[config.mk]
export PLATFORM = asap7
export DESIGN_NAME = ex_alu1_iter_flat
export DESIGN_NICKNAME = d
export VERILOG_FILES = /design/src/rtl/ex_alu1_iter_if.sv /design/src/rtl/ex_alu1_iter.sv /design/src/flat_wrapper.sv
export SDC_FILE = /design/constraint.sdc
export NUM_CORES = 1
export LEC_CHECK = 0
export BUFFER_PORTS_ARGS = -buffer_cell BUFx2_ASAP7_75t_R
export CAP_MARGIN = 40
export CORE_MARGIN = 2
export CORE_UTILIZATION = 58
export CORNER = WC
export CTS_CLUSTER_SIZE = 16
export DETAILED_ROUTE_END_ITERATION = 8
export PLACE_DENSITY = 0.85
export SLEW_MARGIN = 30
export SYNTH_ARGS = -nofsm -noshare
export SYNTH_HDL_FRONTEND = slang
export SYNTH_SLANG_ARGS = --single-unit
[constraint.sdc]
# times in ps, capacitances in fF
create_clock -name clk -period 790 [get_ports clk]
set_input_delay 79 -clock clk [delete_from_list [all_inputs] [get_ports clk]]
set_output_delay 79 -clock clk [all_outputs]
set_load 0.5 [all_outputs]
[src/rtl/ex_alu1_iter_if.sv]
// Handshake and operand/result bundle between the EX operand muxes and the
// iterative compare/shift slice.
interface ex_alu1_iter_if #(
  parameter int unsigned XLEN = 32
);
  logic            in_valid;
  logic            in_ready;
  logic [3:0]      alu_op;
  logic            is_signed;
  logic [XLEN-1:0] a;
  logic [XLEN-1:0] b;
  logic            out_valid;
  logic            out_ready;
  logic            branch;
  logic            slt;
  logic [XLEN-1:0] shift;

  modport master (
    output in_valid, alu_op, is_signed, a, b, out_ready,
    input  in_ready, out_valid, branch, slt, shift
  );

  modport slave (
    input  in_valid, alu_op, is_signed, a, b, out_ready,
    output in_ready, out_valid, branch, slt, shift
  );
endinterface

[src/rtl/ex_alu1_iter.sv]
// EX-stage compare/shift slice: single-cycle branch compares and SLT,
// iterative SLL/SRL/SRA moving at most STEP bit positions per cycle.
module ex_alu1_iter #(
  parameter int unsigned XLEN = 32,
  parameter int unsigned STEP = 1
) (
  input  logic              clk,
  input  logic              rst_n,
  input  logic              flush,
  ex_alu1_iter_if.slave     bus
);

  localparam int unsigned SHW     = $clog2(XLEN);
  localparam logic [SHW:0] STEP_W = (SHW + 1)'(STEP);

  localparam logic [3:0] ALU_BEQ = 4'h0;
  localparam logic [3:0] ALU_BNE = 4'h1;
  localparam logic [3:0] ALU_SLT = 4'h2;
  localparam logic [3:0] ALU_BLT = 4'h4;
  localparam logic [3:0] ALU_BGE = 4'h5;
  localparam logic [3:0] ALU_SLL = 4'h8;
  localparam logic [3:0] ALU_SRL = 4'h9;
  localparam logic [3:0] ALU_SRA = 4'hA;

  typedef enum logic [1:0] {IDLE, SHIFT, DONE} state_e;

  state_e          state_q, state_d;
  logic [XLEN-1:0] shift_q, shift_d;
  logic [SHW-1:0]  rem_q, rem_d;
  logic [3:0]      op_q, op_d;
  logic            fill_q, fill_d;
  logic            branch_q, branch_d;
  logic            slt_q, slt_d;
  logic            out_valid_q, out_valid_d;
  logic            in_ready_q, in_ready_d;

  // The step shifter is shared: it takes the fresh operand at accept and the
  // working register afterwards, so the first step overlaps the accept cycle.
  logic [XLEN-1:0] src_c;
  logic [SHW-1:0]  amt_c;
  logic [SHW-1:0]  step_c;
  logic [SHW-1:0]  rem_after_c;
  logic [3:0]      sop_c;
  logic            fill_c;
  logic [XLEN-1:0] shifted_c;

  always_comb begin
    if (state_q == IDLE) begin
      src_c  = bus.a;
      amt_c  = bus.b[SHW-1:0];
      sop_c  = bus.alu_op;
      fill_c = bus.a[XLEN-1];
    end else begin
      src_c  = shift_q;
      amt_c  = rem_q;
      sop_c  = op_q;
      fill_c = fill_q;
    end

    if ({1'b0, amt_c} > STEP_W) step_c = SHW'(STEP);
    else                        step_c = amt_c;
    rem_after_c = amt_c - step_c;

    case (sop_c)
      ALU_SLL: shifted_c = src_c << step_c;
      ALU_SRA: shifted_c = (src_c >> step_c) |
                           (fill_c ? ~({XLEN{1'b1}} >> step_c) : '0);
      default: shifted_c = src_c >> step_c;
    endcase
  end

  // Compare on a zero-extended difference; signed lt corrects for overflow.
  logic [XLEN:0] diff_c;
  logic          eq_c;
  logic          ovf_c;
  logic          lt_c;

  always_comb begin
    diff_c = {1'b0, bus.a} - {1'b0, bus.b};
    eq_c   = (diff_c[XLEN-1:0] == '0);
    ovf_c  = (bus.a[XLEN-1] ^ bus.b[XLEN-1]) & (bus.a[XLEN-1] ^ diff_c[XLEN-1]);
    lt_c   = bus.is_signed ? (diff_c[XLEN-1] ^ ovf_c) : diff_c[XLEN];
  end

  always_comb begin
    state_d     = state_q;
    shift_d     = shift_q;
    rem_d       = rem_q;
    op_d        = op_q;
    fill_d      = fill_q;
    branch_d    = branch_q;
    slt_d       = slt_q;
    out_valid_d = out_valid_q;
    in_ready_d  = in_ready_q;

    if (flush) begin
      state_d     = IDLE;
      shift_d     = '0;
      rem_d       = '0;
      op_d        = '0;
      fill_d      = 1'b0;
      branch_d    = 1'b0;
      slt_d       = 1'b0;
      out_valid_d = 1'b0;
      in_ready_d  = 1'b1;
    end else begin
      case (state_q)
        IDLE: begin
          if (bus.in_valid) begin
            op_d        = bus.alu_op;
            fill_d      = bus.a[XLEN-1];
            branch_d    = 1'b0;
            slt_d       = 1'b0;
            shift_d     = '0;
            rem_d       = '0;
            in_ready_d  = 1'b0;
            state_d     = DONE;
            out_valid_d = 1'b1;
            case (bus.alu_op)
              ALU_BEQ: branch_d = eq_c;
              ALU_BNE: branch_d = ~eq_c;
              ALU_BGE: branch_d = ~lt_c;
              ALU_BLT: branch_d = lt_c;
              ALU_SLT: slt_d    = lt_c;
              ALU_SLL, ALU_SRL, ALU_SRA: begin
                shift_d = shifted_c;
                rem_d   = rem_after_c;
                if (rem_after_c != '0) begin
                  state_d     = SHIFT;
                  out_valid_d = 1'b0;
                end
              end
              default: ;
            endcase
          end
        end
        SHIFT: begin
          shift_d = shifted_c;
          rem_d   = rem_after_c;
          if (rem_after_c == '0) begin
            state_d     = DONE;
            out_valid_d = 1'b1;
          end
        end
        DONE: begin
          if (bus.out_ready) begin
            state_d     = IDLE;
            out_valid_d = 1'b0;
            in_ready_d  = 1'b1;
          end
        end
        default: begin
          state_d     = IDLE;
          out_valid_d = 1'b0;
          in_ready_d  = 1'b1;
        end
      endcase
    end
  end

  always_ff @(posedge clk or negedge rst_n) begin
    if (!rst_n) begin
      state_q     <= IDLE;
      shift_q     <= '0;
      rem_q       <= '0;
      op_q        <= '0;
      fill_q      <= 1'b0;
      branch_q    <= 1'b0;
      slt_q       <= 1'b0;
      out_valid_q <= 1'b0;
      in_ready_q  <= 1'b1;
    end else begin
      state_q     <= state_d;
      shift_q     <= shift_d;
      rem_q       <= rem_d;
      op_q        <= op_d;
      fill_q      <= fill_d;
      branch_q    <= branch_d;
      slt_q       <= slt_d;
      out_valid_q <= out_valid_d;
      in_ready_q  <= in_ready_d;
    end
  end

  // A same-cycle flush must block acceptance, hence the gate on in_ready.
  assign bus.in_ready  = in_ready_q & ~flush;
  assign bus.out_valid = out_valid_q;
  assign bus.branch    = branch_q;
  assign bus.slt       = slt_q;
  assign bus.shift     = shift_q;

endmodule
[src/flat_wrapper.sv]
// flat-port wrapper written by rule: the top's interface ports become plain ports
module ex_alu1_iter_flat 
#(
  parameter int unsigned XLEN = 32,
  parameter int unsigned STEP = 1
)
  (clk, rst_n, flush, bus_in_valid, bus_alu_op, bus_is_signed, bus_a, bus_b, bus_out_ready, bus_in_ready, bus_out_valid, bus_branch, bus_slt, bus_shift);
  ex_alu1_iter_if #(.XLEN(XLEN)) bus_i ();
  input  logic clk;
  input  logic rst_n;
  input  logic flush;
  input wire logic [$bits(bus_i.in_valid)-1:0] bus_in_valid;
  input wire logic [$bits(bus_i.alu_op)-1:0] bus_alu_op;
  input wire logic [$bits(bus_i.is_signed)-1:0] bus_is_signed;
  input wire logic [$bits(bus_i.a)-1:0] bus_a;
  input wire logic [$bits(bus_i.b)-1:0] bus_b;
  input wire logic [$bits(bus_i.out_ready)-1:0] bus_out_ready;
  output wire logic [$bits(bus_i.in_ready)-1:0] bus_in_ready;
  output wire logic [$bits(bus_i.out_valid)-1:0] bus_out_valid;
  output wire logic [$bits(bus_i.branch)-1:0] bus_branch;
  output wire logic [$bits(bus_i.slt)-1:0] bus_slt;
  output wire logic [$bits(bus_i.shift)-1:0] bus_shift;
  assign bus_i.in_valid = bus_in_valid;
  assign bus_i.alu_op = bus_alu_op;
  assign bus_i.is_signed = bus_is_signed;
  assign bus_i.a = bus_a;
  assign bus_i.b = bus_b;
  assign bus_i.out_ready = bus_out_ready;
  assign bus_in_ready = bus_i.in_ready;
  assign bus_out_valid = bus_i.out_valid;
  assign bus_branch = bus_i.branch;
  assign bus_slt = bus_i.slt;
  assign bus_shift = bus_i.shift;
  ex_alu1_iter #(.XLEN(XLEN), .STEP(STEP)) u_core (.clk(clk), .rst_n(rst_n), .flush(flush), .bus(bus_i));
endmodule
[asap7_excerpts/config.mk]
# Some lines of asap7/config.mk
# A value set with ?= is a default, which the design's own settings replace.
export DONT_USE_CELLS          = *x1p*_ASAP7* *xp*_ASAP7*
export DONT_USE_CELLS          += SDF* ICG*
export IO_PLACER_H             ?= M4
export IO_PLACER_V             ?= M5
export MIN_ROUTING_LAYER       ?= M2
export MIN_CLK_ROUTING_LAYER   ?= M4
export MAX_ROUTING_LAYER       ?= M7
[asap7_excerpts/tech.lef]
# Some lines of asap7/lef/asap7_tech_1x_201209.lef
LAYER M2
  TYPE ROUTING ;
  DIRECTION HORIZONTAL ;
  WIDTH 0.018 ;
  PITCH 0.045 0.036 ;
END M2
LAYER M3
  TYPE ROUTING ;
  DIRECTION VERTICAL ;
  PITCH 0.036 ;
  WIDTH 0.018 ;
END M3
LAYER M4
  TYPE ROUTING ;
  DIRECTION HORIZONTAL ;
  PITCH 0.048 ;
  WIDTH 0.024 ;
END M4
LAYER M5
  TYPE ROUTING ;
  DIRECTION VERTICAL ;
  PITCH 0.048 ;
  WIDTH 0.024 ;
END M5
LAYER M6
  TYPE ROUTING ;
  DIRECTION HORIZONTAL ;
  PITCH 0.064 ;
  WIDTH 0.032 ;
END M6
LAYER M7
  TYPE ROUTING ;
  DIRECTION VERTICAL ;
  PITCH 0.064 ;
  WIDTH 0.032 ;
  TYPE ROUTING ;
  DIRECTION VERTICAL ;
END M7
# Some lines of asap7/lef/asap7sc7p5t_28_R_1x_220121a.lef
SITE asap7sc7p5t
  CLASS CORE ;
  SIZE 0.054 BY 0.270 ;
END asap7sc7p5t
[asap7_excerpts/setRC.tcl]
# Some lines of asap7/setRC.tcl
# Resistance in kohm and capacitance in fF, per um of wire. Final timing uses extracted values instead.
set_layer_rc -layer M2 -resistance 4.62311E-02 -capacitance 1.84542E-01
set_layer_rc -layer M3 -resistance 3.63251E-02 -capacitance 1.53955E-01
set_layer_rc -layer M4 -resistance 2.03083E-02 -capacitance 1.89434E-01
set_layer_rc -layer M5 -resistance 1.93005E-02 -capacitance 1.71593E-01
set_layer_rc -layer M6 -resistance 1.18619E-02 -capacitance 1.76146E-01
set_layer_rc -layer M7 -resistance 1.25311E-02 -capacitance 1.47030E-01
set_wire_rc -signal -resistance 3.23151E-02 -capacitance 1.73323E-01
set_wire_rc -clock -resistance 5.13971E-02 -capacitance 1.44549E-01
[asap7_excerpts/cells.lib]
/* An excerpt, not the whole library; the values are those that the flow read. Cells: for some kinds
   of gate, the type with the most instances after synthesis (run 1). Some cells of the worst setup
   path after layout (run 1) are included. Delay tables are given for some arcs of that path, cut to
   the rows and columns near its slews and loads. Where several tables fit an arc's edges, the
   slowest sets its delay; tables that set no delay on this path are left out. Further tables are
   examples, with their first few index points only. All files have the units and conditions of the
   first. Other cells, attributes and tables are omitted. */
/* asap7/lib/NLDM/asap7sc7p5t_AO_RVT_SS_nldm_211120.lib.gz */
library (asap7sc7p5t_AO_RVT_SS_nldm_211120) {
  delay_model : table_lookup;
  capacitive_load_unit (1,ff);
  leakage_power_unit : "1pW";
  time_unit : "1ps";
  voltage_unit : "1V";
  nom_temperature : 100;
  nom_voltage : 0.63;
  operating_conditions (PVT_0P63V_100C) {
    process : 1;
    temperature : 100;
    voltage : 0.63;
  }
  lu_table_template (delay_template_7x7_x1) {
    variable_1 : input_net_transition;
    variable_2 : total_output_net_capacitance;
  }
  power_lut_template (power_template_7x7_x1) {
    variable_1 : input_transition_time;
    variable_2 : total_output_net_capacitance;
  }
  cell (AO21x1_ASAP7_75t_R) {
    area : 0.08748;
    leakage_power () {
      value : 1595.57;
    }
    pin (Y) {
      direction : output;
      function : "(A1 * A2) + (B)";
      max_capacitance : 46.08;
      internal_power () {
        related_pin : "B";
        when : "(!A1 * !A2)";
        rise_power (power_template_7x7_x1) {
          index_1 ("5, 10");
          index_2 ("0.72, 1.44, 2.88");
          values ( \
            "0.0825674, 0.085276, 0.087346", \
            "0.0801757, 0.0829891, 0.0852547" \
          );
        }
      }
    }
    pin (A1) {
      direction : input;
      capacitance : 0.514506;
    }
    pin (A2) {
      direction : input;
      capacitance : 0.528252;
    }
    pin (B) {
      direction : input;
      capacitance : 0.529141;
    }
  }
  cell (AO22x1_ASAP7_75t_R) {
    area : 0.13122;
    pin (Y) {
      direction : output;
      function : "(A1 * A2) + (B1 * B2)";
      max_capacitance : 46.08;
      timing () {
        related_pin : "B2";
        timing_sense : positive_unate;
        timing_type : combinational;
        when : "(!A1 * A2 * B1)";
        cell_rise (delay_template_7x7_x1) {
          index_1 ("10, 20, 40");
          index_2 ("0.72, 1.44");
          values ( \
            "31.2713, 36.9516", \
            "34.4405, 40.0802", \
            "40.7423, 46.3818" \
          );
        }
      }
    }
    pin (A1) {
      direction : input;
      capacitance : 0.347415;
    }
    pin (A2) {
      direction : input;
      capacitance : 0.380679;
    }
    pin (B1) {
      direction : input;
      capacitance : 0.36981;
    }
    pin (B2) {
      direction : input;
      capacitance : 0.395381;
    }
  }
}
/* asap7/lib/NLDM/asap7sc7p5t_INVBUF_RVT_SS_nldm_220122.lib.gz */
library (asap7sc7p5t_INVBUF_RVT_SS_nldm_211120) {
  cell (INVx1_ASAP7_75t_R) {
    area : 0.04374;
    leakage_power () {
      value : 707.158;
    }
    pin (Y) {
      direction : output;
      function : "!A";
      max_capacitance : 46.08;
    }
    pin (A) {
      direction : input;
      capacitance : 0.578766;
    }
  }
}
/* asap7/lib/NLDM/asap7sc7p5t_OA_RVT_SS_nldm_211120.lib.gz */
library (asap7sc7p5t_OA_RVT_SS_nldm_211120) {
  lu_table_template (delay_template_7x7_x1) {
    variable_1 : input_net_transition;
    variable_2 : total_output_net_capacitance;
  }
  cell (OA211x2_ASAP7_75t_R) {
    area : 0.11664;
    pin (Y) {
      direction : output;
      function : "(A1 * B * C) + (A2 * B * C)";
      max_capacitance : 92.16;
      timing () {
        related_pin : "B";
        timing_sense : positive_unate;
        timing_type : combinational;
        when : "(A1 * !A2 * C)";
        cell_rise (delay_template_7x7_x1) {
          index_1 ("10, 20, 40, 80");
          index_2 ("1.44, 2.88, 5.76");
          values ( \
            "40.259, 46.7814, 57.7156", \
            "42.9015, 49.4173, 60.3467", \
            "48.0849, 54.5806, 65.5004", \
            "56.939, 63.5229, 74.5486" \
          );
        }
      }
    }
    pin (A1) {
      direction : input;
      capacitance : 0.452518;
    }
    pin (A2) {
      direction : input;
      capacitance : 0.481403;
    }
    pin (B) {
      direction : input;
      capacitance : 0.364942;
    }
    pin (C) {
      direction : input;
      capacitance : 0.375156;
    }
  }
}
/* asap7/lib/NLDM/asap7sc7p5t_SIMPLE_RVT_SS_nldm_211120.lib.gz */
library (asap7sc7p5t_SIMPLE_RVT_SS_nldm_211120) {
  lu_table_template (delay_template_7x7_x1) {
    variable_1 : input_net_transition;
    variable_2 : total_output_net_capacitance;
  }
  power_lut_template (power_template_7x7_x1) {
    variable_1 : input_transition_time;
    variable_2 : total_output_net_capacitance;
  }
  cell (AND2x2_ASAP7_75t_R) {
    area : 0.08748;
    pin (Y) {
      direction : output;
      function : "(A * B)";
      max_capacitance : 92.16;
      timing () {
        related_pin : "B";
        timing_sense : positive_unate;
        timing_type : combinational;
        cell_fall (delay_template_7x7_x1) {
          index_1 ("40, 80, 160, 320");
          index_2 ("5.76, 11.52");
          values ( \
            "53.4123, 67.8477", \
            "65.2995, 79.9126", \
            "81.4372, 96.4364", \
            "103.125, 118.586" \
          );
        }
      }
    }
    pin (A) {
      direction : input;
      capacitance : 0.447496;
    }
    pin (B) {
      direction : input;
      capacitance : 0.490388;
    }
  }
  cell (AND3x1_ASAP7_75t_R) {
    area : 0.08748;
    leakage_power () {
      value : 1507.8;
    }
    pin (Y) {
      direction : output;
      function : "(A * B * C)";
      max_capacitance : 46.08;
      internal_power () {
        related_pin : "C";
        rise_power (power_template_7x7_x1) {
          index_1 ("5, 10, 20");
          index_2 ("0.72, 1.44");
          values ( \
            "0.080771, 0.0837725", \
            "0.0788434, 0.0817782", \
            "0.0761583, 0.0789073" \
          );
        }
      }
    }
    pin (A) {
      direction : input;
      capacitance : 0.548668;
    }
    pin (B) {
      direction : input;
      capacitance : 0.511133;
    }
    pin (C) {
      direction : input;
      capacitance : 0.510343;
    }
  }
  cell (NAND2x1_ASAP7_75t_R) {
    area : 0.08748;
    pin (Y) {
      direction : output;
      function : "(!A) + (!B)";
      max_capacitance : 46.08;
      timing () {
        related_pin : "A";
        timing_sense : negative_unate;
        timing_type : combinational;
        cell_rise (delay_template_7x7_x1) {
          index_1 ("20, 40, 80");
          index_2 ("0.72, 1.44");
          values ( \
            "20.3222, 25.1208", \
            "27.0473, 32.5429", \
            "36.5192, 44.0199" \
          );
        }
      }
    }
    pin (A) {
      direction : input;
      capacitance : 0.924899;
    }
    pin (B) {
      direction : input;
      capacitance : 0.924444;
    }
  }
  cell (OR3x1_ASAP7_75t_R) {
    area : 0.08748;
    pin (Y) {
      direction : output;
      function : "(A) + (B) + (C)";
      max_capacitance : 46.08;
      timing () {
        related_pin : "C";
        timing_sense : positive_unate;
        timing_type : combinational;
        cell_fall (delay_template_7x7_x1) {
          index_1 ("40, 80");
          index_2 ("0.72, 1.44, 2.88");
          values ( \
            "49.9615, 55.4759, 64.4735", \
            "55.8616, 61.5917, 70.8082" \
          );
        }
      }
    }
    pin (A) {
      direction : input;
      capacitance : 0.549179;
    }
    pin (B) {
      direction : input;
      capacitance : 0.510903;
    }
    pin (C) {
      direction : input;
      capacitance : 0.511424;
    }
  }
}
# Yosys cells after proc, flatten, opt, wreduce, memory -nomap -nowiden
# Index checks and enable logic that the tools add are counted.
# word_totals
reg_bits	48
output_inout_bits	36
# op_classes
add_sub_neg	2
order_cmp	1
eq_ne	15
shift	3
n_mux	48
bitwise_logic	10
reduce_logical	13
# ops
cell	count
32-bit 2-to-1 mux	5
32-bit one-hot mux with 2 select lines	2
32-bit by 32-bit subtractor with 33-bit output	1
32-bit logical NOT	1
32-bit NOT	1
32-bit bitwise OR	1
32-bit by 5-bit << shifter with 32-bit output	1
32-bit by 5-bit right shift with 32-bit output	1
32-bit by 5-bit right shift with 32-bit output (first input constant)	1
5-bit 2-to-1 mux	5
1-bit 2-to-1 mux	21
4-bit == test (second input constant)	5
4-bit 2-to-1 mux	4
2-bit 2-to-1 mux	6
5-bit one-hot mux with 2 select lines	1
4-bit by 3-bit == test with 1-bit output (second input constant)	2
3-bit != test (second input constant)	2
1-bit one-hot mux with 3 select lines	2
2-bit one-hot mux with 3 select lines	1
3-bit AND reduction	2
5-bit by 1-bit > comparator with 1-bit output (second input constant)	1
5-bit logical NOT	1
5-bit nonzero test	1
5-bit subtractor	1
16 further kinds	23

# Depth between registers and ports, before layout
# Gate-level depths: netlist (run 1).
# depth
depth_word	13
depth_mapped	13

# Least setup slack after synthesis (run 1)
# OpenSTA, ideal clock, no wires.
# synth_path
path_type	input-to-reg
startpoint	input bus_a[6]
endpoint	register u_core.branch_q, in the netlist u_core.bus.branch
setup_ps	34.8
arrival_time_ps	623.9
required_time_ps	755.2
path_slack_ps	131.3
stages	12
n_path_buf	1
cell_sequence	BUFx3 OA211x2 AO221x1 OA211x2 OR3x2 XNOR2x1 AND5x1 AND4x1 AND4x1 AND5x2 XOR2x1 AO222x2
# synth_via
elab_chain_len	10
# synth_rtl
item	line	text
from (decl)	flat_wrapper.sv:15	input wire logic [$bits(bus_i.a)-1:0] bus_a;
32-bit by 32-bit subtractor with 33-bit output (*)	ex_alu1_iter.sv:79	diff_c = {1'b0, bus.a} - {1'b0, bus.b};
1-bit XOR	ex_alu1_iter.sv:81	ovf_c = (bus.a[XLEN-1] ^ bus.b[XLEN-1]) & (bus.a[XLEN-1] ^ diff_c[XLEN-1]);
1-bit bitwise AND	ex_alu1_iter.sv:81	
1-bit XOR	ex_alu1_iter.sv:82	lt_c = bus.is_signed ? (diff_c[XLEN-1] ^ ovf_c) : diff_c[XLEN];
1-bit 2-to-1 mux	ex_alu1_iter.sv:82	
1-bit NOT	ex_alu1_iter.sv:122	ALU_BGE: branch_d = ~lt_c;
1-bit one-hot mux with 4 select lines (*)	ex_alu1_iter.sv:119	case (bus.alu_op)
1-bit 2-to-1 mux (*)	ex_alu1_iter.sv:109	if (bus.in_valid) begin
1-bit 2-to-1 mux (*)	ex_alu1_iter.sv:107	case (state_q)
1-bit 2-to-1 mux (*)	ex_alu1_iter.sv:96	if (flush) begin
to (signal assigned)	ex_alu1_iter.sv:178	branch_q <= branch_d;
to (decl)	ex_alu1_iter.sv:32	logic branch_q, branch_d;
# Every way passes the cells marked *; elsewhere a longest branch is shown, timed or not. The select of a mux whose other input is x is not followed.
# A chain may end at the register's enable or synchronous reset.

# Worst setup path after layout (run 1)
# layout_path
startpoint	register u_core.state_q[0]
endpoint	register u_core.shift_q[26], in the netlist u_core.bus.shift[26]
# layout_via
elab_chain_len	13
# layout_rtl
item	line	text
from (decl)	ex_alu1_iter.sv:27	state_e state_q, state_d;
from (signal assigned)	ex_alu1_iter.sv:173	state_q <= state_d;
2-bit logical NOT	ex_alu1_iter.sv:48, ex_alu1_iter.sv:107	
5-bit 2-to-1 mux	ex_alu1_iter.sv:48	if (state_q == IDLE) begin
5-bit by 1-bit > comparator with 1-bit output	ex_alu1_iter.sv:60	if ({1'b0, amt_c} > STEP_W) step_c = SHW'(STEP);
5-bit 2-to-1 mux	ex_alu1_iter.sv:60	
32-bit by 5-bit right shift with 32-bit output	ex_alu1_iter.sv:67	(fill_c ? ~({XLEN{1'b1}} >> step_c) : '0);
32-bit NOT	ex_alu1_iter.sv:67	
32-bit 2-to-1 mux	ex_alu1_iter.sv:67	
32-bit bitwise OR	ex_alu1_iter.sv:66	ALU_SRA: shifted_c = (src_c >> step_c) |
32-bit one-hot mux with 2 select lines	ex_alu1_iter.sv:64	case (sop_c)
32-bit 2-to-1 mux	ex_alu1_iter.sv:119	
32-bit 2-to-1 mux	ex_alu1_iter.sv:109	
32-bit one-hot mux with 2 select lines	ex_alu1_iter.sv:107	
32-bit 2-to-1 mux	ex_alu1_iter.sv:96	
to (signal assigned)	ex_alu1_iter.sv:174	shift_q <= shift_d;
to (decl)	ex_alu1_iter.sv:28	logic [XLEN-1:0] shift_q, shift_d;
# Several ways; a longest one is shown, not always the timed one. The select of a mux whose other input is x is not followed.

# Use of the excerpt's cells after synthesis (run 1)
# synth_cells_by_type
cell	count	total_area_um2
INVx1	119	5.205
AO21x1	100	8.748
AND3x1	61	5.336
OA211x2	46	5.365
AND2x2	46	4.024
NAND2x1	38	3.324
AO22x1	35	4.593
OR3x1	16	1.400
types not in the excerpt (36)	334	52.780
total	795	90.775

# Slew, load and delay along the final worst setup path (run 1)
# With extracted wires. A load is pins plus wire; the timer also models wire resistance, so a delay can differ from the table's value at that load.
# layout_path_start
path_type	reg-to-reg
launch_clk_at_ps	83.0
# layout_arcs
cell	arc	edge_in_out	input_wire_delay_ps	input_slew_ps	load_cap_fF	arc_delay_ps
DFFASRHQNx1	CLK to QN	rise to fall	0.0	39.0	8.15	149.6
AND2x2	B to Y	fall to fall	0.9	114.0	11.40	86.0
OR3x1	C to Y	fall to fall	0.9	68.8	0.61	53.4
OA21x2	A2 to Y	fall to fall	0.0	18.4	2.75	44.5
AO21x1	B to Y	fall to fall	0.2	24.5	10.13	83.4
BUFx2	A to Y	fall to fall	1.2	113.9	12.40	85.7
NAND2x1	A to Y	fall to rise	3.8	76.2	0.44	32.7
OA211x2	B to Y	rise to rise	0.0	33.3	0.60	42.6
AO21x1	B to Y	rise to rise	0.0	19.1	0.46	22.9
AO22x1	B2 to Y	rise to rise	0.0	15.5	0.63	32.3
# layout_path_end
arrival_time_ps	723.2
required_time_ps	847.0
path_slack_ps	123.8

==> results list, run 1 <==
- Run status: finished, final reports clean
- In the synthesized netlist the async set-or-reset flop fraction comes to 100%.
* Global route overflow: 0
- In the global route stage, overall resource usage came out at 9.74%.
- Worst R2R Setup Slack: about 120 ps
- After the last flow step, the layout net total stands at 1,004.
* FF-to-FF Start: u_core.state_q[0]
* Clock transition at the registers of the reported paths: 41 ps
- Reg-to-reg critical path endpoint: u_core.bus.shift[26]
- DP Area: 101 sq um
- Bufs on Longest Clock Path: 2
- Share of layout cells above drive strength 1: 40.3%
* Routed via count: 7,872
- The number of different library cells used by synthesis comes to 44.
- After floorplanning, the core was sized to cover around 150 sq um.
- The congestion estimate from routability-driven global placement came to slightly above 0.6.
- Starting density of the core: 60.2%
- Once placement completed, the tool counted placed cells totaling between 1k and 1.5k.
* Synthesized instance count: roughly 800
- Worst relative slew slack: 38.7%
- The worst path uses 84.3% of the clock period.
- Summed instance area of the synthesized netlist: 90.8 sq um
- Yosys synthesis warning count: 1
- Full die area: about 270 sq um
* Count of input and output buffers: 109
* IR Drop Worst-Case VDD: 0.797 mV
* Final worst setup slack: 124 ps
- Hold WC Path Type: in2async
* TritonCTS Buffers: 5
* Final critical path time including I/O delays and setup: ~670 ps
- Growth of design area from synthesis to finish: 12.7%
* Number of max-cap violations: 0
- Number of inserted diodes: 0
- The pre-antenna-repair detailed-routing pass consisted of 4 iterations.
* Commonest non-fill, non-tap cell in the layout: BUFx2_ASAP7_75t_R
* Vias in the first global route: 6,808
- Detailed routing placed a total of around 330 um of wire on M4.
* Main synth FF type: DFFASRHQNx1_ASAP7_75t_R
- Worst setup path class: reg2reg
- Clock latency at the later pin of the worst-skew pair: 84 ps
* Cells on worst reg2reg path: 9
- In this run the mean area of a mapped cell was between 0.1 and 0.15 sq um.
- CTS tree: done
* Routed wire length: 2.24 mm
* Detailed-routing wirelength on M2: 799 um
- Kind of end point of the critical path: flip-flop
- In this run, post-CTS hold repair placed 0 buffers.
* Total of fill cells in the finished design: 886
* Remaining antenna violation count: 0
- Number of pins with negative max-slew slack in the final report: 0
- In this run the worst path has a maximum fanout of 19.
- # Post-CTS Setup Buffers: 0
* Max H-tree Level: 2
- Number of DRC markers in iteration 0: 263
* DP HPWL: 1.82 mm
- Number of gates given a new drive strength after cts: 0
- Clock skew on the completed layout was measured at 5.06 ps.
- First-pass GRT wire length: 3.47 mm
* Most used cells in the layout excluding fill and tap cells: BUFx2_ASAP7_75t_R, INVx1_ASAP7_75t_R, AO21x1_ASAP7_75t_R
* Leakage power total: roughly 1000 nW
- During I/O placement, the number of pins put on the boundary was 110.
- Signal routing reaches up to M5.
* Routed WL per cell: 2.19 um
* Portion of the post-synthesis area used by sequential elements: roughly 20%
- The finished layout holds 1,021 standard cells, fillers aside.
* Required time of the critical path: 847 ps
- The synthesized design contains 47 register bits.
* Final setup viols: 0
- Entering global routing, the biggest net connects 33 pins.
* Post-route standard cell area excluding fillers: roughly 100 sq um
- For this design the ratio of total power to cell area is 1860 nW/um^2.
- The die is 16.5 um wide.
- Prior to clock tree synthesis, the placed netlist has a worst setup slack of 74.1 ps.
* Hold Violations, Final: 0
- Final TNS setup: 0 ps
- Data on the critical path arrives at its endpoint at ~720 ps.
- Achievable clock frequency: 1500 MHz
- At the pin with the least slew margin, the transition time is around 200 ps.
- DRC errors left: 0
- WL M3: roughly 1.1 mm
- Routed vias/inst: 7.71
- The tree is rooted in a BUFx4_ASAP7_75t_R.
* Num rows: 45
- Hold timing on the final database bottoms out at a slack of 17.6 ps.
* Critical Path Source Type: flip-flop
- Setup repair after global routing left no endpoint under its margin.
* Vertical die dimension: about 17 um
- CTS saw 47 sinks.
==> final cells by class <==
type / instances / area (sq um) / share of cell area, %
multi-input cells: 585 / 64.5 / 63.1
inverters: 121 / 5.32 / 5.20
flip-flops and latches: 47 / 17.8 / 17.4
clock buffers: 8 / 0.933 / 0.912
repair buffers: 123 / 9.05 / 8.85
tie cells: 47 / 2.06 / 2.01
well taps: 90 / 2.62 / 2.56
==> stage by stage <==
| step | power [W] | util [%] |
|---|---|---|
| floorplan | 0.000136 | - |
| global placement | 0.000155 | 67.0 |
| detailed placement | 0.000156 | 67.2 |
| CTS | 0.000190 | 67.8 |
| global route | 0.000197 | 67.8 |
| finish | 0.000190 | 67.8 |
==> critical path: stages, from the launching register on <==
cell	delay, ps
DFFASRHQNx1_ASAP7_75t_R	150
AND2x2_ASAP7_75t_R	86
OR3x1_ASAP7_75t_R	53
OA21x2_ASAP7_75t_R	45
AO21x1_ASAP7_75t_R	83
BUFx2_ASAP7_75t_R	86
NAND2x1_ASAP7_75t_R	33
OA211x2_ASAP7_75t_R	43
AO21x1_ASAP7_75t_R	23
AO22x1_ASAP7_75t_R	32
==> how the worst max path moves through the flow <==
stage | startpoint | endpoint | depth (start not counted)
global route | u_core.state_q[0] | u_core.bus.shift[29] | 9
CTS | u_core.state_q[0] | u_core.bus.shift[29] | 9
floorplan | bus_a[6] | u_core.bus.branch | 12
global placement | bus_a[3] | u_core.bus.branch | 13
finish | u_core.state_q[0] | u_core.bus.shift[26] | 9
detailed placement | bus_a[3] | u_core.bus.branch | 13
==> Yosys cell counts, types with 11 or more instances <==
| cell | instances | area [sq um] |
|---|---|---|
| MAJx2_ASAP7_75t_R | 34 | 4.46 |
| OR2x2_ASAP7_75t_R | 37 | 3.24 |
| AND3x1_ASAP7_75t_R | 61 | 5.34 |
| DFFASRHQNx1_ASAP7_75t_R | 47 | 17.8 |
| OR3x1_ASAP7_75t_R | 16 | 1.40 |
| AND2x2_ASAP7_75t_R | 46 | 4.02 |
| NOR2x1_ASAP7_75t_R | 16 | 1.40 |
| AO21x1_ASAP7_75t_R | 100 | 8.75 |
| NAND2x1_ASAP7_75t_R | 38 | 3.32 |
| AO22x1_ASAP7_75t_R | 35 | 4.59 |
| OA211x2_ASAP7_75t_R | 46 | 5.37 |
| OAI21x1_ASAP7_75t_R | 11 | 1.28 |
| INVx1_ASAP7_75t_R | 119 | 5.21 |
| XNOR2x2_ASAP7_75t_R | 40 | 6.42 |
| OA21x2_ASAP7_75t_R | 15 | 1.53 |
| BUFx2_ASAP7_75t_R | 39 | 2.84 |
| AND4x1_ASAP7_75t_R | 13 | 1.33 |
==> power by group <==
group	internal [W]	switching [W]	total, W
combinational	0.0000615	0.0000573	0.000120
sequential	0.0000351	0.00000128	0.0000365
clock	0.0000166	0.0000176	0.0000342
==> state kept, by name, summed over array words and instances (netlist names) <==
register and cells:
u_core.bus.shift 32, u_core.rem_q 5, u_core.op_q 4, u_core.bus.branch 1, u_core.bus.out_valid 1, u_core.bus.slt 1, u_core.fill_q 1, u_core.in_ready_q 1
u_core.state_q 1
==> metal layers <==
layer	vias up	GRT usage, %
M7	-	0
M3	608	19.5
M2	4206	23.4
M6	0	0
M1	3001	-
M4	57	2.54
M5	0	1.51
==> logic make-up (layout without fill, tap and decap cells) <==
group | count (synthesis) | after routing | share of synthesized area [%]
flops | 47 | 47 | 19.6
compound gates | 256 | 256 | 32.2
other cells | 1 | 47 | 0.0482
simple gates | 240 | 240 | 24.0
buf+inv | 162 | 252 | 9.25
xor+xnor | 55 | 55 | 9.88
fa+ha+maj | 34 | 34 | 4.91
Note: power is estimated with default switching activity, not from simulation.
==> run 2: changes to the inputs <==
--- a/config.mk
+++ b/config.mk
@@ -5,14 +5,15 @@
 export SDC_FILE = /design/constraint.sdc
 export NUM_CORES = 1
 export LEC_CHECK = 0
+export ABC_AREA = 1
 export BUFFER_PORTS_ARGS = -buffer_cell BUFx2_ASAP7_75t_R
 export CAP_MARGIN = 40
 export CORE_MARGIN = 2
-export CORE_UTILIZATION = 58
+export CORE_UTILIZATION = 54
 export CORNER = WC
 export CTS_CLUSTER_SIZE = 16
 export DETAILED_ROUTE_END_ITERATION = 8
-export PLACE_DENSITY = 0.85
+export PLACE_DENSITY = 0.83
 export SLEW_MARGIN = 30
 export SYNTH_ARGS = -nofsm -noshare
 export SYNTH_HDL_FRONTEND = slang
==> constraint.sdc (replaced) <==
# times in ps, capacitances in fF
create_clock -name clk -period 580 [get_ports clk]
set_input_delay 58 -clock clk [delete_from_list [all_inputs] [get_ports clk]]
set_output_delay 58 -clock clk [all_outputs]
set_load 0.5 [all_outputs]
==> results list, run 2 <==
- The run finished with clean final reports.
- The worst setup path is launched from a flip-flop.
- The layout has 1,073 filler cells.
* Count of state elements after synthesis: between 40 and 50
* Num rows: 52
- First-pass GRT wire length: 4.34 mm
- Critical Path AT: 656 ps
- Most used cells in the layout excluding fill and tap cells: BUFx2_ASAP7_75t_R, INVx1_ASAP7_75t_R, NOR2x1_ASAP7_75t_R
* Bufs on Longest Clock Path: 2
- Clock tree synthesis selected as its root buffer the cell BUFx4_ASAP7_75t_R.
- WL M3: ~1.4 mm
- Worst setup path class: reg2reg
- In this run the critical register-to-register path is captured at u_core.bus.shift[4].
- Each instance of the synthesized netlist takes up on average 0.107 sq um.
- By count the netlist is led by INVx1_ASAP7_75t_R, NOR2x1_ASAP7_75t_R, NAND2x1_ASAP7_75t_R, AO21x1_ASAP7_75t_R, AOI21x1_ASAP7_75t_R.
- For the final database, setup skew stands at 8.16 ps.
* Most common cell on crit path: AO21x1_ASAP7_75t_R
- Once placement finished, the instance area stood at 125 sq um.
- The via count of the first global-routing pass was 8,554.
* Largest cells by area after synthesis: DFFASRHQNx1_ASAP7_75t_R, NOR2x1_ASAP7_75t_R, NAND2x1_ASAP7_75t_R, AOI21x1_ASAP7_75t_R, OAI21x1_ASAP7_75t_R
* Number of max-cap violations: 0
- Synthesized instance count: a little over 1k
- Worst relative slew slack: 54.2%
* Pre-CTS setup slack: -5.22 ps
- The tightest min-delay check is of the in2reg type.
- Number of inserted diodes: 0
* DP HPWL: 2.39 mm
- The first routing iteration left 137 violations.
- Final worst setup slack: between 7 and 8 ps
- For this run, the number of Yosys warnings is 1.
- Total track usage: 9.75%
* Kind of end point of the critical path: flip-flop
- The worst hold path begins at bus_alu_op[3].
- Main synth FF type: DFFASRHQNx1_ASAP7_75t_R
- Min-Delay Path Depth: 2
- At the pin with the least slew margin, the transition time is between 100 and 150 ps.
* Core region area: ~200 sq um
* Routed wire length: around 2.8 mm
- Detailed-routing wirelength on M2: roughly 960 um
- TritonCTS built the clock tree.
* Cell at the slowest stage of the critical path: DFFASRHQNx1_ASAP7_75t_R
- Post-route standard cell area excluding fillers: between 100 and 150 sq um
* Clock transition at the registers of the reported paths: around 49 ps
* Number of pins with negative max-slew slack in the final report: 0
- Share of layout cells above drive strength 1: roughly a quarter
- Cell-by-cell trace of the critical path: NAND2x2 > NOR2x1 > AO21x1 > NAND2x1 > OR3x1 > NOR2x2 > BUFx6f > BUFx3 > AO21x1 > AO21x1 > AO32x1
* Global placement routability congestion: 0.603
* Max H-tree Level: 2
* IR Drop Worst-Case VDD: roughly 1.2 mV
* Number of top-level pins: 110
- Total power after layout: about 0.00036 W
- Largest net degree at the start of global routing: 38
- Hold Violations, Final: 0
* Die extent in x: roughly 18 um
- The register with the most flip-flops in the layout has 32 of them.
- In this run the worst path has a maximum fanout of 8.
- Achievable clock frequency: 1750 MHz
- Critical Path Max Stage Delay: 125 ps
* TritonCTS Buffers: 5
- Commonest non-fill, non-tap cell in the layout: BUFx2_ASAP7_75t_R
* Leakage power total: 1250 nW
- Share of the synthesized area in the top cell type: 16.1%
* Global route overflow: 0
- The netlist uses 35 different library cells.
- The most common cell in the synthesized netlist is INVx1_ASAP7_75t_R.
* Summed instance area of the synthesized netlist: 111 sq um
* Starting density of the core: 55.4%
- Final core area utilization: 63.9%
- For the worst setup path, the data required time is 663 ps.
* Hold Crit Endpoint: u_core.op_q[3]
* Growth of design area from synthesis to finish: 15.4%
- Setup repair after global routing could not meet its margin everywhere.
- After the flow finishes, the layout carries non-filler instances totaling 1,340.
- Final critical path time including I/O delays and setup: 573 ps
- Count of input and output buffers: 109
- The count of nets left with antenna violations once routing finished came out at 0.
- Full die area: around 340 sq um
- Number of clock sinks: 47
* FF-to-FF Start: u_core.bus.out_valid
* Period Utilization, post-route: 98.7%
- Dividing the detail-routed via count by the number of cells gives 7.07.
* Routed WL per cell: between 2 and 2.5 um
* Share of flip-flops with an asynchronous set or reset after synthesis: 100%
- The biggest area contributor in the post-synthesis netlist is DFFASRHQNx1_ASAP7_75t_R.
- Vertical die dimension: around 18 um
- Sequential elements use 16.1% of the synthesized area.
- The number of placed instances, taps included, is 1,316.
* Final setup viols: 0
* Routed via count: 9,480
- Cells on worst reg2reg path: 11
- M4 wire length: ~370 um
* Net count, final: 1,309
* DRC errors left: 0
- Worst R2R Setup Slack: 7 ps
- Clock latency at the later pin of the worst-skew pair: 89 ps
* Power density over the cells: 2830 nW/um^2
- Detailed-routing iteration count for the pre-antenna-repair pass: 6
## run 2: area by class of cell
| type | count | area, sq um | area share [%] |
|---|---|---|---|
| well taps | 104 | 3.03 | 2.38 |
| flip-flops and latches | 47 | 17.8 | 14.0 |
| inverters | 177 | 7.80 | 6.12 |
| clock inverters | 3 | 0.481 | 0.377 |
| clock buffers | 5 | 0.510 | 0.400 |
| repair buffers | 198 | 15.2 | 11.9 |
| multi-input cells | 759 | 80.6 | 63.2 |
| tie cells | 47 | 2.06 | 1.61 |
## run 2: worst max path at each step
| stage | end | slack [ps] | from | cells past startpoint |
|---|---|---|---|---|
| 3_5_place_dp | u_core.bus.shift[13] | -5 | u_core.bus.out_valid | 9 |
| 3_3_place_gp | u_core.bus.branch | 5 | bus_a[1] | 16 |
| 6_report | u_core.bus.shift[4] | 7 | u_core.bus.out_valid | 11 |
| 5_1_grt | u_core.bus.shift[4] | -3 | u_core.bus.out_valid | 11 |
| 4_1_cts | u_core.bus.shift[4] | 8 | u_core.bus.out_valid | 10 |
| 2_1_floorplan | u_core.bus.shift[7] | 30 | u_core.state_q[0] | 14 |
## run 2: worst max-delay path, delay by kind of cell, from the launching register on
family / cells / cell delay, ps
and+or+nand+nor: 5 / 201
DFF: 1 / 125
buffers and inverters: 2 / 79
AOI/OAI and AO/OA: 4 / 158
## run 2: layer usage
layer	share of wire (%)	vias to the layer above	global-route usage, %
M1	-	3700	-
M2	34	5032	21.7
M3	50	683	20.5
M4	13	65	3.27
M5	2.4	0	1.50
M6	0	0	0
M7	0	-	0
## run 2: where the power goes
group / internal, W / switching (W)
Sequential: 0.0000554 / 0.00000290
Clock: 0.0000147 / 0.0000284
Combinational: 0.000113 / 0.000145
## run 2: cell families (layout without fill, tap and decap cells)
group                  Yosys count  in the layout  synth area share [%]
XOR/XNOR                        74             74                  10.8
flip-flops                      47             47                  16.1
AND/OR/NAND/NOR                383            384                  31.6
other                            1             47                0.0396
buffers and inverters          230            383                  11.1
AO/OA/AOI/OAI                  301            301                  30.4
## run 2: what timing repair did
item                                   4_1_cts  5_1_grt
setup buffers                                1        8
hold buffers                                 2        2
endpoints found under the hold margin        2        2
gates cloned                                 0        1
setup endpoints to repair                   23       28
pin swaps                                    1        3
gates resized for setup                      3        7
## run 2: per-stage QoR
step / setup TNS (ps) / hold WS [ps]
after detailed placement: -31.8 / 84.0
after global placement: 0 / 81.9
final: 0 / 4.80
after CTS: 0 / 2.73
after global routing: -12.7 / 1.27
after floorplan: 0 / 15.2
==> run 3: changes to the inputs <==
==> constraint.sdc (replaced) <==
# times in ps, capacitances in fF
create_clock -name clk -period 580 [get_ports clk]
set_input_delay 0 -clock clk [delete_from_list [all_inputs] [get_ports clk]]
set_output_delay 0 -clock clk [all_outputs]
set_load 0.5 [all_outputs]
==> results list, run 3 (synthesis results as in run 2) <==
- Min-Delay Path Depth: 6
- The first detailed-routing pass took 4 iterations.
- The critical path contains buffers and inverters numbering 2 combined.
- First-pass GRT wire length: approximately 4.3 mm
* Hold Violations, Final: 0
* WL M3: 1.27 mm
- Static timing analysis puts the maximum clock frequency at roughly 1800 MHz.
* Worst relative slew slack: 39.6%
* Critical Path Source Type: flip-flop
* Critical-path maximum fanout: 12
- STA classifies the critical path endpoint as a flip-flop.
- Using the TritonRoute via totals, the vias-per-cell ratio works out to around 7.
* Routed wire length: roughly 2.7 mm
- Share of layout cells above drive strength 1: between 20% and 30%
* Flip-flop count of the largest register after layout: 32
* Placed insts: 1,256
- Summed over all failing endpoints, the final setup total negative slack is 0 ps.
- Number of clock sinks: 47
* Largest net degree at the start of global routing: 38
- Traced cell by cell, the critical path runs through NAND2x2 > BUFx6f > NOR2x1 > AO21x1 > OR3x1 > NOR2x2 > BUFx3 > NOR2x1 > AO22x1 > AO21x1 > AO22x2.
* Run status: finished, final reports clean
- Remaining antenna violation count: 0
* Levels on crit path: 11
- The via count of the first global-routing pass came to 8,189.
- Total track usage: 9.59%
* Routed via count: 9,191
- STA puts the critical path data arrival time at about 650 ps.
- DRC errors left: 0
* Final critical path time including I/O delays and setup: ~570 ps
- The library cells used most frequently in the layout, excluding fill and tap cells, are INVx1_ASAP7_75t_R, NOR2x1_ASAP7_75t_R, BUFx2_ASAP7_75t_R.
* Final cell count without fillers: 1,288
- After clock tree synthesis, the clock-pin slew on the worst setup and hold paths is ~42 ps.
* Period Utilization, post-route: 97.8%
- Dividing total power by cell area gives a power density of 2860 nW/um^2.
* Max H-tree Level: 2
- IR Drop Worst-Case VDD: roughly 1.5 mV
* Final setup viols: 0
* Number of max-cap violations: 0
- Clock skew on the completed layout was measured at 5.74 ps.
* Die extent in x: 18.3 um
- Number of inserted diodes: 0
- Kind of cell adding the most delay to the critical path: simple AND/OR/NAND/NOR gates
- Growth of design area from synthesis to finish: 11.4%
- Number of DRC markers in iteration 0: 214
- Tightest Pin Transition: 193 ps
- After detailed routing, the average wire length per cell comes to 2.10 um.
* Core region area: 199 sq um
- Bufs on Longest Clock Path: 2
- CTS tree: done
* Vertical die dimension: roughly 18 um
* Required time of the critical path: 661 ps
- The floorplan step defined a die boundary enclosing about 340 sq um.
* Number of pins with negative max-slew slack in the final report: 0
- After the last flow step, the layout net total stands at 1,258.
- In the final routing, the length of wire on M2 measures ~930 um.
- The floorplan has 52 rows.
* Global placement routability congestion: 0.625
* Buffer type at the clock tree root: BUFx4_ASAP7_75t_R
- Number of top-level pins: 110
- Buffers inserted during clock tree synthesis total 5.
- On the critical path, the stage with the largest delay is an instance of DFFASRHQNx1_ASAP7_75t_R.
- Final core area utilization: around 62%
* Starting density of the core: a little under three fifths
- DP HPWL: 2.28 mm
- Counting cells, the worst reg-to-reg path comes to 11.
- For this design the static power due to leakage is ~1200 nW.
* M4 wire length: 424 um
- The min-delay analysis places its worst path in the category in2reg.
- Global routing finished with a remaining overflow of 0.
- The library cell used most frequently in the layout, excluding fill and tap cells, is INVx1_ASAP7_75t_R.
- Clock latency at the later pin of the worst-skew pair: 85 ps
- Critical Path Max Stage Delay: 111 ps
- Input and output buffers added on the ports amount to 109.
* Worst setup path class: reg2reg
* Hold Worst Slack: 3.19 ps
-- run 3: changes by cell type in the layout (fill, tap and decap cells not counted), sizes merged --
cell | previous run | this run
INV | 179 | 177
CKINVDC | 1 | 0
BUF | 203 | 155
NAND2 | 139 | 138
-- run 3: per-layer routing --
| layer | share of wire, % | track usage (%) |
|---|---|---|
| M7 | 0 | 0 |
| M6 | 0 | 0 |
| M5 | 2.8 | 1.64 |
| M4 | 16 | 4.13 |
| M3 | 47 | 18.6 |
| M2 | 34 | 22.3 |
-- run 3: where the power goes --
group	internal [W]	total (W)	switching, W
registers	0.0000555	0.0000583	0.00000272
clock network	0.0000224	0.0000471	0.0000247
logic	0.000105	0.000247	0.000141
-- run 3: cell type report --
type / instances / area (sq um)
multi-input cells: 758 / 80.5
fillers: 1067 / 76.3
flip-flops and latches: 47 / 17.8
repair buffers: 148 / 11.1
inverters: 177 / 7.79
well taps: 104 / 3.03
tie cells: 47 / 2.06
clock buffers: 7 / 0.889
-- run 3: timing repair --
item	CTS	global route
hold endpoints to repair	36	0
setup buffers	0	2
hold buffers	23	0
setup endpoints to repair	0	26
gates resized for setup	0	3
-- run 3: worst paths after layout --
path / start / slack (ps) / end
worst max register to register: u_core.state_q[0] / 12 / u_core.bus.shift[7]
worst max-delay path: u_core.state_q[0] / 12 / u_core.bus.shift[7]
max in group asynchronous: rst_n / 467 / u_core.in_ready_q
worst min register to register: u_core.rem_q[2] / 89 / u_core.rem_q[2]
worst min-delay path: bus_alu_op[0] / 3 / u_core.bus.branch
min in group asynchronous: rst_n / 5 / u_core.rem_q[2]
-- run 3: worst register-to-register path, stage delays in order, from the launching register on --
cell	delay, ps
DFFASRHQNx1_ASAP7_75t_R	111
NAND2x2_ASAP7_75t_R	57
BUFx6f_ASAP7_75t_R	42
NOR2x1_ASAP7_75t_R	13
AO21x1_ASAP7_75t_R	40
OR3x1_ASAP7_75t_R	74
NOR2x2_ASAP7_75t_R	35
BUFx3_ASAP7_75t_R	51
NOR2x1_ASAP7_75t_R	26
AO22x1_ASAP7_75t_R	42
AO21x1_ASAP7_75t_R	35
AO22x2_ASAP7_75t_R	40
-- run 3: per-stage QoR --
stage                     setup WS (ps)  total power (W)  instance area, sq um
after global routing             -0.865         0.000367                   123
after detailed placement           14.7         0.000301                   120
after CTS                          10.4         0.000349                   123
final                              12.5         0.000353                   123
after global placement             27.3         0.000298                   120
after floorplan                    29.6         0.000267                   113
